===== src/rtl/ca_fanout_pkg.sv =====
// ca_fanout_pkg: shared routing-mode encoding and CA parity helper.
package ca_fanout_pkg;

    typedef enum logic [1:0] {
        RM_BCAST   = 2'd0,
        RM_FIXED   = 2'd1,
        RM_RANKMAP = 2'd2,
        RM_RSVD    = 2'd3
    } route_mode_e;

    localparam int PAR_MAX_W = 64;

    // Returns 1 when the word has odd parity, i.e. an even-parity check fails.
    function automatic logic ca_even_parity(input logic [PAR_MAX_W-1:0] word);
        return ^word;
    endfunction

endpackage


===== src/rtl/ca_sc_fifo.sv =====
// ca_sc_fifo: first-word-fall-through elastic FIFO for one subchannel.
module ca_sc_fifo #(
    parameter int WIDTH = 14,
    parameter int DEPTH = 4
) (
    input  logic             clk,
    input  logic             rst_n,
    input  logic             flush,
    input  logic             push,
    input  logic [WIDTH-1:0] din,
    output logic             full,
    input  logic             pop,
    output logic [WIDTH-1:0] dout,
    output logic             valid
);

    localparam int AW = $clog2(DEPTH);

    logic [WIDTH-1:0] mem [DEPTH];
    logic [AW:0]      wptr;
    logic [AW:0]      rptr;

    // The extra pointer bit separates the full case from the empty case.
    assign valid = wptr != rptr;
    assign full  = (wptr[AW] != rptr[AW]) && (wptr[AW-1:0] == rptr[AW-1:0]);
    assign dout  = valid ? mem[rptr[AW-1:0]] : '0;

    // Pointer update; flush wins over any same-cycle push or pop.
    always_ff @(posedge clk or negedge rst_n) begin
        if (!rst_n) begin
            wptr <= '0;
            rptr <= '0;
        end else if (flush) begin
            wptr <= '0;
            rptr <= '0;
        end else begin
            if (push && !full) wptr <= wptr + 1'b1;
            if (pop && valid)  rptr <= rptr + 1'b1;
        end
    end

    // Storage write; contents are don't-care while the FIFO is empty.
    always_ff @(posedge clk) begin
        if (push && !full && !flush) mem[wptr[AW-1:0]] <= din;
    end

endmodule


===== src/rtl/ca_fanout_router.sv =====
// ca_fanout_router: distributes CA packets to per-subchannel FIFOs with parity check and status counters.
module ca_fanout_router
    import ca_fanout_pkg::*;
#(
    parameter int CA_WIDTH   = 14,
    parameter int NUM_SC     = 2,
    parameter int RANK_BITS  = 2,
    parameter int FIFO_DEPTH = 4,
    parameter int CNT_W      = 16,
    localparam int NUM_RANKS = 2 ** RANK_BITS,
    localparam int SEL_W     = (NUM_SC > 1) ? $clog2(NUM_SC) : 1
) (
    input  logic                          clk,
    input  logic                          rst_n,
    input  logic                          enable,
    input  logic                          flush,
    input  logic [1:0]                    routing_mode,
    input  logic [SEL_W-1:0]              sc_select,
    input  logic [NUM_RANKS*NUM_SC-1:0]   rank_sc_map,
    input  logic                          par_check_en,
    input  logic [CA_WIDTH-1:0]           ca_in,
    input  logic                          ca_par_in,
    input  logic [RANK_BITS-1:0]          ca_rank_in,
    input  logic                          ca_valid_in,
    output logic                          ca_ready_out,
    output logic [NUM_SC*CA_WIDTH-1:0]    ca_out,
    output logic [NUM_SC-1:0]             ca_valid_out,
    input  logic [NUM_SC-1:0]             ca_ready_in,
    output logic [NUM_SC-1:0]             fifo_full,
    output logic [CNT_W-1:0]              pkt_count,
    output logic [CNT_W-1:0]              par_err_count,
    output logic [CNT_W-1:0]              drop_count,
    output logic                          par_err_flag
);

    route_mode_e       mode;
    logic [NUM_SC-1:0] onehot;
    logic [NUM_SC-1:0] rank_mask;
    logic [NUM_SC-1:0] tgt;
    logic [NUM_SC-1:0] push;
    logic              accept;
    logic              par_bad;
    logic              par_fail;
    logic              drop;
    logic              wr;

    assign mode      = route_mode_e'(routing_mode);
    assign rank_mask = rank_sc_map[ca_rank_in*NUM_SC +: NUM_SC];

    // Target mask decode; an out-of-range sc_select yields an empty mask.
    always_comb begin
        onehot = '0;
        for (int s = 0; s < NUM_SC; s++) onehot[s] = (sc_select == SEL_W'(s));
        tgt = (mode == RM_BCAST)   ? '1 :
              (mode == RM_FIXED)   ? onehot :
              (mode == RM_RANKMAP) ? rank_mask : '0;
    end

    // Ready looks at pre-pop fullness so a push never relies on a same-cycle pop.
    assign ca_ready_out = enable && !flush && ((tgt & fifo_full) == '0);
    assign accept       = ca_valid_in && ca_ready_out;
    assign par_bad      = par_check_en && ca_even_parity(PAR_MAX_W'({ca_in, ca_par_in}));
    assign par_fail     = accept && par_bad;
    assign drop         = accept && !par_bad && (tgt == '0);
    assign wr           = accept && !par_bad && (tgt != '0);
    assign push         = {NUM_SC{wr}} & tgt;

    for (genvar s = 0; s < NUM_SC; s++) begin : g_sc
        ca_sc_fifo #(
            .WIDTH(CA_WIDTH),
            .DEPTH(FIFO_DEPTH)
        ) u_fifo (
            .clk  (clk),
            .rst_n(rst_n),
            .flush(flush),
            .push (push[s]),
            .din  (ca_in),
            .full (fifo_full[s]),
            .pop  (ca_valid_out[s] && ca_ready_in[s]),
            .dout (ca_out[s*CA_WIDTH +: CA_WIDTH]),
            .valid(ca_valid_out[s])
        );
    end

    // Saturating status counters and the sticky parity flag (flush clears only the flag).
    always_ff @(posedge clk or negedge rst_n) begin
        if (!rst_n) begin
            pkt_count     <= '0;
            par_err_count <= '0;
            drop_count    <= '0;
            par_err_flag  <= 1'b0;
        end else begin
            if (wr && pkt_count != '1)           pkt_count     <= pkt_count + 1'b1;
            if (par_fail && par_err_count != '1) par_err_count <= par_err_count + 1'b1;
            if (drop && drop_count != '1)        drop_count    <= drop_count + 1'b1;
            if (flush)         par_err_flag <= 1'b0;
            else if (par_fail) par_err_flag <= 1'b1;
        end
    end

endmodule


===== config.mk =====
export PLATFORM = asap7
export DESIGN_NAME = ca_fanout_router
export DESIGN_NICKNAME = d
export VERILOG_FILES = /design/src/rtl/ca_fanout_pkg.sv /design/src/rtl/ca_sc_fifo.sv /design/src/rtl/ca_fanout_router.sv
export SDC_FILE = /design/constraint.sdc
export NUM_CORES = 1
export LEC_CHECK = 0
export ABC_AREA = 1
export BUFFER_PORTS_ARGS = -buffer_cell BUFx2_ASAP7_75t_R
export CELL_PAD_IN_SITES_DETAIL_PLACEMENT = 1
export CELL_PAD_IN_SITES_GLOBAL_PLACEMENT = 2
export CORE_MARGIN = 1.5
export CORE_UTILIZATION = 40
export CORNER = TC
export CTS_CLUSTER_DIAMETER = 10
export DETAILED_ROUTE_END_ITERATION = 10
export PLACE_DENSITY = 0.87
export SYNTH_ARGS = -nofsm -noshare
export SYNTH_HDL_FRONTEND = slang
export SYNTH_HIERARCHICAL = 1
export SYNTH_MINIMUM_KEEP_SIZE = 0
export SYNTH_SLANG_ARGS = --single-unit

===== constraint.sdc =====
# times in ps, capacitances in fF
create_clock -name clk -period 500 [get_ports clk]
set_clock_uncertainty 5 [all_clocks]
set_input_delay 100 -clock clk [delete_from_list [all_inputs] [get_ports clk]]
set_output_delay 100 -clock clk [all_outputs]
set_load 2 [all_outputs]

---- Word level (Yosys, flattened, before mapping) ----
Memory sizes are Yosys's and may differ from the RTL's.
Index checks and enable logic that the tools add are counted.
word-level totals
  register bits after elaboration ......... 61
  bits in writable memories ............... 112
  bits of input ports ..................... 36
  memories ................................ 2
memories
  memory              words  bits a word  rd ports  clocked after memory_dff  write ports  line              RTL
  g_sc[0].u_fifo.mem  4      14           1         0                         1            ca_sc_fifo.sv:19  logic [WIDTH-1:0] mem [DEPTH];
  g_sc[1].u_fifo.mem  4      14           1         0                         1            ca_sc_fifo.sv:19
cells by class
  $add $sub $neg .......................... 7
  equality and inequality tests ........... 11
  shift-type cells ........................ 1
  mux-type cells .......................... 19
  bitwise gates (word level) .............. 3
  reductions and logical operators ........ 35
operator list
  operator               number
  $reduce_xor 64->1      1
  $add 16x1->16 const B  3
  $ne 16x16->1 const B   3
  $mux 14                2
  $mux 3                 8
  $logic_and 1x1->1      21
  $add 3x1->3 const B    4
  $reduce_bool 2->1      6
  $shiftx 8x4->2         1
  $logic_not 2->1        3
  $mux 1                 6
  $mux 2                 3
  $ne 3x3->1             2
  $and 2x2->2            2
  $eq 2x2->1             2
  $logic_not 1->1        4
  $eq 2x1->1 const B     1
  $eq 2x2->1 const B     1
  $ne 1x1->1             2
  $not 1->1              1

---- Logic depth before layout (Yosys ltp) ----
Gate-level depths: netlist of the first run.
  depth in word-level cells ............... 15
  gate-level depth with buffers ........... 16

---- By module ----
The synthesis of the first run kept the hierarchy.
modules (own cells, without submodules)
  module                       times used  cells each  area each (µm²)
  ca_sc_fifo (g_sc[0].u_fifo)  1           437         54.456
  ca_fanout_router             1           408         53.742
  ca_sc_fifo (g_sc[1].u_fifo)  1           411         53.523

---- Worst setup path before layout of the first run ----
No wires, ideal clock.
  path kind ............................... input to register
  start point ............................. in ca_in[4]
  end point ............................... mem g_sc[1].u_fifo.mem[2][10]
  setup time .............................. 21.3 ps
  arrival time ............................ 460.8 ps
  setup slack ............................. 12.8 ps
  stages on the path ...................... 15
  path through ............................ XNOR2x2 > XOR2x2 > XNOR2x2 > NOR2x1 > INVx1 > NAND2x1 > NAND2x1 > BUFx2 > NOR2x1 > INVx1 > AOI21x1 > AND2x4 > BUFx6f > NAND2x1 > OAI21x1
on the way
  longest elaborated chain between the ends .. 10
RTL lines
  what                             line                    RTL
  start: declaration               ca_fanout_router.sv:21  input logic [CA_WIDTH-1:0] ca_in,
  $reduce_xor 64->1                ca_fanout_pkg.sv:15     return ^word;
  $logic_and 1x1->1                ca_fanout_router.sv:62  assign par_bad = par_check_en && ca_even_parity(PAR_MAX_W'({ca_in, ca_par_in}));
  $logic_not 1->1                  ca_fanout_router.sv:65  assign wr = accept && !par_bad && (tgt != '0);
  $logic_and 1x1->1 (2 in series)  ca_fanout_router.sv:65
  $and 2x2->2                      ca_fanout_router.sv:66  assign push = {NUM_SC{wr}} & tgt;
  via push[1]                      ca_fanout_router.sv:40  logic [NUM_SC-1:0] push;
  $logic_and 1x1->1 (2 in series)  ca_sc_fifo.sv:44        if (push && !full && !flush) mem[wptr[AW-1:0]] <= din;
  $mux 1                           ca_sc_fifo.sv:44
  $mux 1 (not written as such)     ca_sc_fifo.sv:44
  end: declaration                 ca_sc_fifo.sv:19
The timed path passes the listed nets, and every way through them passes these cells.

---- Final worst setup path of the first run ----
  start point ............................. reg g_sc[1].u_fifo.rptr[0]
  end point ............................... out ca_out[18]
on the way
  longest elaborated chain between the ends .. 2
  elaborated cells on any way between the ends .. 3
  those cells by class .................... eq/ne (1); mux (1); memory (1)
RTL lines
  what                                        line                    RTL
  start: declaration                          ca_sc_fifo.sv:21        logic [AW:0] rptr;
  start signal: assignment                    ca_sc_fifo.sv:38        if (pop && valid) rptr <= rptr + 1'b1;
  $mem_v2 4x14 or $ne 3x3->1 (tied branches)  n/a
  $mux 14 (*)                                 ca_sc_fifo.sv:26        assign dout = valid ? mem[rptr[AW-1:0]] : '0;
  end: declaration                            ca_fanout_router.sv:26  output logic [NUM_SC*CA_WIDTH-1:0] ca_out,
Mark *: on every way between the ends. The rest lies on a longest branch, timed or not.

==> results.cfg, run 1 <==
[cts]
cts_tree = built
postCtsSetupRepairBufs = 0
cts_sinks = 173
cts_root_buffer = BUFx4
clock_latency_ps = 88
cts_buffer_depth = 2
cts_buffers = 17
clkTransAtPathRegs_ps = 18
cts_hold_buf = 0
htreeDepth = 4

[logic_synthesis]
post-synth-top-area-cell = DFFHQNx1
ys_seq_elements = 173
synth_seq_area_share = 0.345
syn_area_per_cell_um2 = 0.129
ys_warn_count = 34
synth_area_um2 = 162
synth_top_area_frac = 0.202
synth_adder_area_share = 0
syn_inst = 1256
synth_xor_area_frac = 0.0508
yosysUniqueCellTypes = 32
synth_comb_area_leader = simple AND/OR/NAND/NOR gates
synth_simple_gate_area_frac = 0.269
synth_compound_area_frac = 0.236
synth.area.top_cells = DFFHQNx1 (20%), DFFASRHQNx1 (14%), OAI21x1 (12%), NAND3x1 (9.0%), NAND2x1 (8.4%)

[routing]
route.m4.wl_um = 226
dr.pass1.iters = 4
vias = 11000
wl_m3_um = 1770
drt_iter0_markers = 173
wire_per_inst_um = 2.25
via_per_inst = 6.94
ant_nets = 0
wl_um = 3570
post-route-drc-count = 0
drt-m2-wl_um = 1520

[pwr]
cellPowerDensity_mw_per_mm2 = 9360
ir_drop_mv = 2.98
cellLeakagePower_uw = 0.155

[cells_and_area]
final_common_cell = INVx1
seq_area_um2 = 55.8
antenna_cells = 0
fill_cells = 2588
multiInputGateArea_um2 = 90.1
drive_gt1_frac = 0.266
final_nets = 1463
stdcell_count = 1588
final_cell_mix = INVx1 (199), OAI21x1 (164), NAND2x1 (154), BUFx2 (117), DFFHQNx1 (112)
area_delta_synth_final_pct = 12.7

[place]
hpwl_um = 2550
numPortBuffers = 117
placed_cells = 1556
globalplace.congestion = 0.531

[timing]
fin_crit_ps = 485
max_slew_margin = 0.384
worst_slew_pin_slew_ps = 197
hold_viol = 0
rsz0062_at_grt = no
setup_viol = 0
holdWs_ps = 13.1
fmax_ghz = 2.06
post-route-period-util = 0.970
maxSlewViolCount = 0
setup_tns_ps = 0

[grt]
grt_overflow = 0
grt_max_degree = 45
grt.total_usage = 0.0820
use_m2 = 0.196
busiest_layer = M2
grt_pass1_vias = 10500
gr-usage-m4 = 0.0190
grt_pass1_wl_um = 5640
m3_usage = 0.168

[setup_path]
cp_cell_sequence = BUFx6f, INVx1, BUFx4f, OA21x2, OA21x2, OA21x2, BUFx2
cp-end-kind = output port
cp-start-kind = flop
rr_endpoint = g_sc[0].u_fifo/mem[1][8]
critPathKind = reg -> out
cp.required_ps = 395
crit_path_frequent_cell = OA21x2
cp_slowest_cell = DFFASRHQNx1
worstSetupStartpoint = g_sc[1].u_fifo/rptr[0]
worstRegToRegCells = 14
r2r-start = g_sc[1].u_fifo/rptr[2]
slowest_delay_ps = 69
ff2ff_setup_slack_ps = 42
crit_arrival_ps = 380
crit_path_max_fanout = 32

[run]
drv_cap = 0

[floorplan]
die_width_um = 23.1
die-area_um2 = 534
rows = 74
die_y_um = 23.1
start_util = 0.403
core_area_um2 = 401
pin_count = 118

[worst_hold_path]
hold_class = in -> async

[outcome]
status = finished, final reports clean
per-layer routing:
metal,part of all wire,vias up
M7,0,-
M6,0,0
M5,0.015,0
M4,0.063,59
M3,0.49,396
M2,0.43,6286
M1,-,4273
registers in the layout, summed over array words and instances (netlist names):
register,cells
drop_count,16
par_err_flag,1
pkt_count,16
g_sc.u_fifo/rptr,6
g_sc.u_fifo/mem,112
par_err_count,16
g_sc.u_fifo/wptr,6
where the power goes:
part	internal (uW)	total (uW)	switching, uW	leakage (uW)
Clock	222	399	177	0.00876
Sequential	536	590	54.4	0.0340
Combinational	296	717	420	0.113
Total	1050	1710	652	0.155
cell type report:
type	instances	share of cell area
sequential	173	0.306
multi-input combinational	803	0.494
tie	61	0.0146
clock buffer	23	0.0276
inverter	207	0.0505
clock inverter	9	0.0109
timing repair buffer	164	0.0724
tap	148	0.0237
worst max path at each step:
stage / to / slack [ps] / depth (start not counted)
4_1_cts: ca_out[18] / 14 / 6
3_3_place_gp: g_sc[1].u_fifo/mem[2][8] / 10 / 14
6_report: ca_out[18] / 15 / 7
5_1_grt: ca_out[18] / 2 / 7
3_5_place_dp: g_sc[1].u_fifo/mem[2][8] / 5 / 14
2_1_floorplan: g_sc[1].u_fifo/mem[2][10] / 13 / 15
cells in the mapped netlist:
library cell and count:
NAND3x1 91, AO21x1 36, AND3x1 10, NOR2x2 7
XNOR2x2 7, TIEHIx1 3, AND4x1 2, BUFx5 1
DFFHQNx1 112, NAND2x2 6, OR3x1 21, BUFx3 19
INVx4 1, NOR2x1 77, INVx2 7, AO22x1 14
OA21x2 87, BUFx2 35, AND2x4 2, BUFx6f 12
NAND2x1 155, XOR2x2 42, BUFx4f 2, BUFx12f 1
INVx1 199, NOR3x1 7, AOI21x1 45, OR4x1 1
AND2x2 27, DFFASRHQNx1 61, XNOR2x1 2, OAI21x1 164
logic make-up (layout without fill, tap and decap cells):
logic type	count (synthesis)	count (layout)
flip-flops	173	173
XOR/XNOR	51	51
other	3	61
buffers and inverters	277	403
AO/OA/AOI/OAI	346	346
AND/OR/NAND/NOR	406	406
per-stage QoR:
step / worst slack [ps] / utilization / total power [uW] / area (um^2)
after floorplan: 12.8 / - / 1190 / 164
after detailed placement: 4.73 / 0.436 / 1330 / 175
after global placement: 9.82 / 0.436 / 1320 / 175
after global routing: 1.96 / 0.454 / 1770 / 182
after CTS: 14.2 / 0.454 / 1720 / 182
final: 15.2 / 0.454 / 1710 / 182
what timing repair did:
action / 4_1_cts / 5_1_grt
gates resized for setup: 1 / 1
hold endpoints to repair: 0 / 0
setup endpoints to repair: 14 / 5
pin swaps: 0 / 0
worst max-delay path, delay by kind of cell, from the launching register on:
| kind | cells | cell delay, ps |
|---|---|---|
| flip-flops | 1 | 69 |
| buffers and inverters | 4 | 124 |
| AO/OA/AOI/OAI | 3 | 76 |
Note: power is estimated with default switching activity, not from simulation.
==> inputs of run 2 (changes only) <==
- CORE_ASPECT_RATIO: not set -> 2
==> run 2 against run 1 <==
Against the previous run: combinational power rose by 1%; cell count rose by 3.9%; global-route usage rose by 0.46 points; via count fell by 0.48%; core utilization rose by 1.2 points; sequential power rose by 0.7%; hold slack improved by 27 ps; worst setup slack improved by 5.7 ps; clock power rose by 24%; wire length rose by 6.3%; die area rose by 1.4%; first-iteration DRC count fell by 29%.
==> results.cfg, run 2 (same netlist as run 1, synthesis figures left out) <==
[cts]
cts_hold_buf = 0
cts_tree = built
cts_sinks = 173
cts_buffer_depth = 2
clkTransAtPathRegs_ps = 14
postCtsSetupRepairBufs = 0
cts_buffers = 17
htreeDepth = 4
clock_latency_ps = 80
cts_root_buffer = BUFx8

[cells_and_area]
largest_reg_flops = 112
seq_area_um2 = 55.8
antenna_cells = 0
drive_gt1_frac = 0.266
final_common_cell = INVx1
final_cell_mix = INVx1 (199), OAI21x1 (164), NAND2x1 (155), BUFx2 (118), DFFHQNx1 (112)
area_delta_synth_final_pct = 14.9
final_nets = 1467
fill_cells = 2624
final_core_util = 0.466
multiInputGateArea_um2 = 90.0
stdcell_count = 1650

[floorplan]
core_area_um2 = 399
start_util = 0.406
pin_count = 118
die_y_um = 31.4
die_width_um = 17.2
die-area_um2 = 541
rows = 104

[outcome]
status = finished, final reports clean

[place]
numPortBuffers = 117
placed_cells = 1620
hpwl_um = 2810
post-place-ws_ps = 9.30
globalplace.congestion = 0.552

[setup_path]
cp.buffers_inverters = 4
cp-end-kind = output port
crit_path_max_fanout = 32
cp_num_cells = 7
path_delay_family = buffers and inverters
worstRegToRegCells = 14
critPathCapture = ca_out[17]
slowest_delay_ps = 66
rr_endpoint = g_sc[0].u_fifo/mem[3][2]
cp_slowest_cell = DFFASRHQNx1
ff2ff_setup_slack_ps = 57
r2r-start = g_sc[1].u_fifo/rptr[2]
cp.required_ps = 395
cp-start-kind = flop
worstSetupStartpoint = g_sc[1].u_fifo/rptr[0]
critPathKind = reg -> out
crit_arrival_ps = 374
crit_path_frequent_cell = OA21x2
cp_cell_sequence = BUFx5, INVx1, BUFx3, OA21x2, OA21x2, OA21x2, BUFx2

[routing]
wire_per_inst_um = 2.30
post-route-drc-count = 0
vias = 11000
ant_nets = 0
dr.pass1.iters = 3
via_per_inst = 6.64
wl_um = 3800
drt_iter0_markers = 122

[timing]
hold_viol = 0
setup_viol = 0
fmax_ghz = 2.09
setup_tns_ps = 0
post-route-period-util = 0.958
rsz0062_at_grt = no
fin_crit_ps = 479
worst_slack_ps = 20.9
worst_slew_pin_slew_ps = 198
max_slew_margin = 0.380
maxSlewViolCount = 0

[grt]
grt_overflow = 0
grt_pass1_wl_um = 5940
grt.total_usage = 0.0866
grt_max_degree = 34
grt_pass1_vias = 10900

[pwr]
cellLeakagePower_uw = 0.160
cellPowerDensity_mw_per_mm2 = 9760
power.total_uw = 1810
ir_drop_mv = 3.28

[run]
drv_cap = 0

[worst_hold_path]
hold_class = in -> async
run 2: worst register-to-register path: stages, from the launching register on:
cell and delay (ps):
DFFASRHQNx1 73, XOR2x2 45, INVx1 18, NOR2x1 21, INVx1 15, AOI21x1 20, NOR3x1 29, NAND2x1 33
NOR2x1 23, INVx1 17, AOI21x1 17, NAND2x2 25, BUFx10 36, OAI21x1 29, NAND2x1 19
run 2: repair_timing:
action | CTS | global route
endpoints found under the hold margin | 0 | 0
gates resized for setup | 0 | 3
setup endpoints to repair | 0 | 14
run 2: how the worst min path moves through the flow:
| stage | start | end | slack (ps) | cells past startpoint |
|---|---|---|---|---|
| final | rst_n | drop_count[6] | 40 | 1 |
| after global routing | rst_n | drop_count[6] | 40 | 1 |
| after CTS | rst_n | drop_count[6] | 40 | 1 |
| after detailed placement | g_sc[1].u_fifo/mem[2][13] | g_sc[1].u_fifo/mem[2][13] | 50 | 1 |
| after global placement | g_sc[1].u_fifo/mem[2][13] | g_sc[1].u_fifo/mem[2][13] | 49 | 1 |
| after floorplan | g_sc[1].u_fifo/mem[2][13] | g_sc[1].u_fifo/mem[2][13] | 48 | 1 |
run 2: per-stage QoR:
step | hold slack (ps) | cell area, um^2
4_1_cts | 40.1 | 186
3_3_place_gp | 49.1 | 178
5_1_grt | 39.5 | 186
3_5_place_dp | 49.6 | 178
6_report | 40.0 | 186
2_1_floorplan | 47.7 | 164
run 2: layout make-up:
| class | count | area share |
|---|---|---|
| Tap cell | 208 | 0.0326 |
| Multi-Input combinational cell | 803 | 0.485 |
| Inverter | 207 | 0.0495 |
| Sequential cell | 173 | 0.300 |
| Timing Repair Buffer | 168 | 0.0748 |
| Clock inverter | 8 | 0.00667 |
| Clock buffer | 22 | 0.0371 |
| Tie cell | 61 | 0.0144 |
run 2: metal layers:
metal | vias to the layer above | global-route usage | share of wire | routed length (um)
M7 | - | 0 | 0 | 0
M6 | 0 | 0 | 0 | 0
M5 | 0 | 0.0197 | 0.016 | 59
M4 | 46 | 0.0166 | 0.053 | 201
M3 | 362 | 0.210 | 0.58 | 2220
M2 | 6275 | 0.166 | 0.35 | 1320
M1 | 4278 | - | - | -
run 2: report_power, final:
group / internal (uW) / switching [uW]
logic: 298 / 426
registers: 539 / 55.2
clock network: 306 / 190
==> inputs of run 3 (changes only) <==
- PLACE_DENSITY: 0.87 -> 0.86
- RECOVER_POWER: not set -> 100
- SYNTH_HIERARCHICAL: 1 -> not set
- SYNTH_MINIMUM_KEEP_SIZE: 0 -> not set
==> run 3 against run 2 <==
Against the previous run: clock power grew 7.1%; die area is 0.38% lower; global-route usage is 0.27 points lower; cell count decreased by 2.4%; critical endpoint is now ca_out[4]; via count down 4.7%; largest power group is now registers.
==> results.cfg, run 3 <==
[outcome]
status = finished, final reports clean

[cts]
cts_root_buffer = BUFx8
cts_buffer_depth = 2
cts_buffers = 17
postCtsResizedCells = 0
clock_latency_ps = 82
cts_sinks = 173
htreeDepth = 4
postCtsSetupRepairBufs = 0
clkTransAtPathRegs_ps = 14
cts_tree = built
cts_hold_buf = 0

[logic_synthesis]
yosysUniqueCellTypes = 34
synth.area.top_cells = DFFHQNx1 (20%), DFFASRHQNx1 (14%), NOR3x1 (10%), AOI21x1 (8.3%), NOR2x1 (8.1%)
ys.flop_type = DFFHQNx1
syn_area_per_cell_um2 = 0.132
synth.most_common_cell = INVx1
synth_top_area_frac = 0.203
synth_comb_area_leader = simple AND/OR/NAND/NOR gates
synth_seq_area_share = 0.346
ys_warn_count = 1
synth_simple_gate_area_frac = 0.268
synth_area_um2 = 161
post-synth-top-area-cell = DFFHQNx1
synth_common_cells = INVx1 (216), NOR2x1 (149), AOI21x1 (115)
synthArstFlopShare = 0.353
synth_xor_area_frac = 0.0597
syn_inst = 1224
synth_adder_area_share = 0
ys_seq_elements = 173
synth_compound_area_frac = 0.218

[place]
post-place-ws_ps = 43.5
globalplace.congestion = 0.530
placed_cells = 1578
hpwl_um = 2810
numPortBuffers = 117

[grt]
grt.total_usage = 0.0839
grt_overflow = 0
grt_max_degree = 62
grt_pass1_vias = 10400
grt_pass1_wl_um = 5710

[timing]
hold_viol = 0
setup_viol = 0
setup_tns_ps = 0
rsz0062_at_grt = no
worst_slew_pin_slew_ps = 305
max_slew_margin = 0.0471
maxSlewViolCount = 0
holdWs_ps = 51.4
fmax_ghz = 2.08
worst_slack_ps = 19.4
post-route-period-util = 0.961
fin_crit_ps = 481

[cells_and_area]
final_core_util = 0.459
stdcell_count = 1610
largest_reg_flops = 112
final_common_cell = INVx1
drive_gt1_frac = 0.262
area_delta_synth_final_pct = 13.3
final_cell_mix = INVx1 (217), NOR2x1 (150), BUFx2 (126), AOI21x1 (115), DFFHQNx1 (112)
final_nets = 1425
antenna_cells = 0

[worst_hold_path]
min_to = g_sc[0].u_fifo.rptr[0]
hold_class = in -> reg
hp-start = flush
hold_depth = 3

[setup_path]
cp.required_ps = 395
critPathKind = reg -> out
crit_arrival_ps = 376
crit_path_max_fanout = 16
rr_endpoint = g_sc[0].u_fifo.mem[1][10]
ff2ff_setup_slack_ps = 20
cp-end-kind = output port
r2r-start = g_sc[1].u_fifo.wptr[1]
worstRegToRegCells = 10
cp-start-kind = flop

[floorplan]
core_area_um2 = 397
die-area_um2 = 539
pin_count = 118
rows = 104
start_util = 0.405
die_width_um = 17.2
die_y_um = 31.4

[pwr]
ir_drop_mv = 3.15
cellLeakagePower_uw = 0.149
cellPowerDensity_mw_per_mm2 = 9300

[routing]
vias = 10400
drt_iter0_markers = 76
via_per_inst = 6.49
wl_um = 3690
post-route-drc-count = 0
ant_nets = 0
wire_per_inst_um = 2.29
dr.pass1.iters = 4

[run]
drv_cap = 0
[run 3: cell types whose count changed after synthesis, sizes merged, moves of 68 or more]
cell | before | now
NOR3 | 7 | 102
OAI21 | 164 | 69
NAND3 | 91 | 6
AOI21 | 45 | 115
NAND2 | 161 | 91
NOR2 | 84 | 152
[run 3: report_power, final]
part	total, uW	switching (uW)	internal [uW]
sequential	598	64.0	534
combinational	568	312	256
clock	531	189	343
total	1700	564	1130
[run 3: routing by layer]
layer | wire (um) | vias up | GRT usage | part of all wire
M1 | - | 4097 | - | -
M4 | 189 | 57 | 0.0183 | 0.051
M6 | 0 | 0 | 0 | 0
M3 | 2090 | 346 | 0.199 | 0.57
M2 | 1310 | 5948 | 0.160 | 0.36
M5 | 95 | 0 | 0.0233 | 0.026
M7 | 0 | - | 0 | 0
[run 3: final cells by class]
cell class              count  area (um^2)
clock inverters             7        0.671
repair buffers            166         12.8
flip-flops and latches    173         55.8
inverters                 218         9.55
tie cells                  61         2.67
well taps                 208         6.07
multi-input cells         752         87.0
fillers                  2575          215
clock buffers              25         7.80
[run 3: kinds of logic after synthesis]
logic type,count (synthesis)
other,1
AOI/OAI and AO/OA,311
buffers and inverters,298
xor gates and xnor gates,59
DFF,173
and+or+nand+nor,382
[run 3: worst max path at each step]
stage,startpoint,endpoint,slack (ps),cells past startpoint
after floorplan,ca_in[9],par_err_count[11],68,10
after global placement,ca_rank_in[0],g_sc[0].u_fifo.mem[3][5],53,13
after detailed placement,ca_rank_in[0],g_sc[0].u_fifo.mem[3][4],43,13
after CTS,g_sc[1].u_fifo.wptr[1],ca_out[25],12,6
after global routing,g_sc[0].u_fifo.wptr[1],ca_out[4],2,6
final,g_sc[0].u_fifo.wptr[1],ca_out[4],19,6
[run 3: worst max-delay path, cell delays in order (launching register included)]
cell and delay, ps:
DFFASRHQNx1 85, XOR2x2 47, NOR2x1 15, AND2x2 22, INVx1 55, OA21x2 40, BUFx2 22
[run 3: metrics by stage]
stage	cell area, um^2	power [uW]
after floorplan	164	1070
after global placement	175	1180
after detailed placement	175	1190
after CTS	184	1720
after global routing	182	1760
final	182	1700
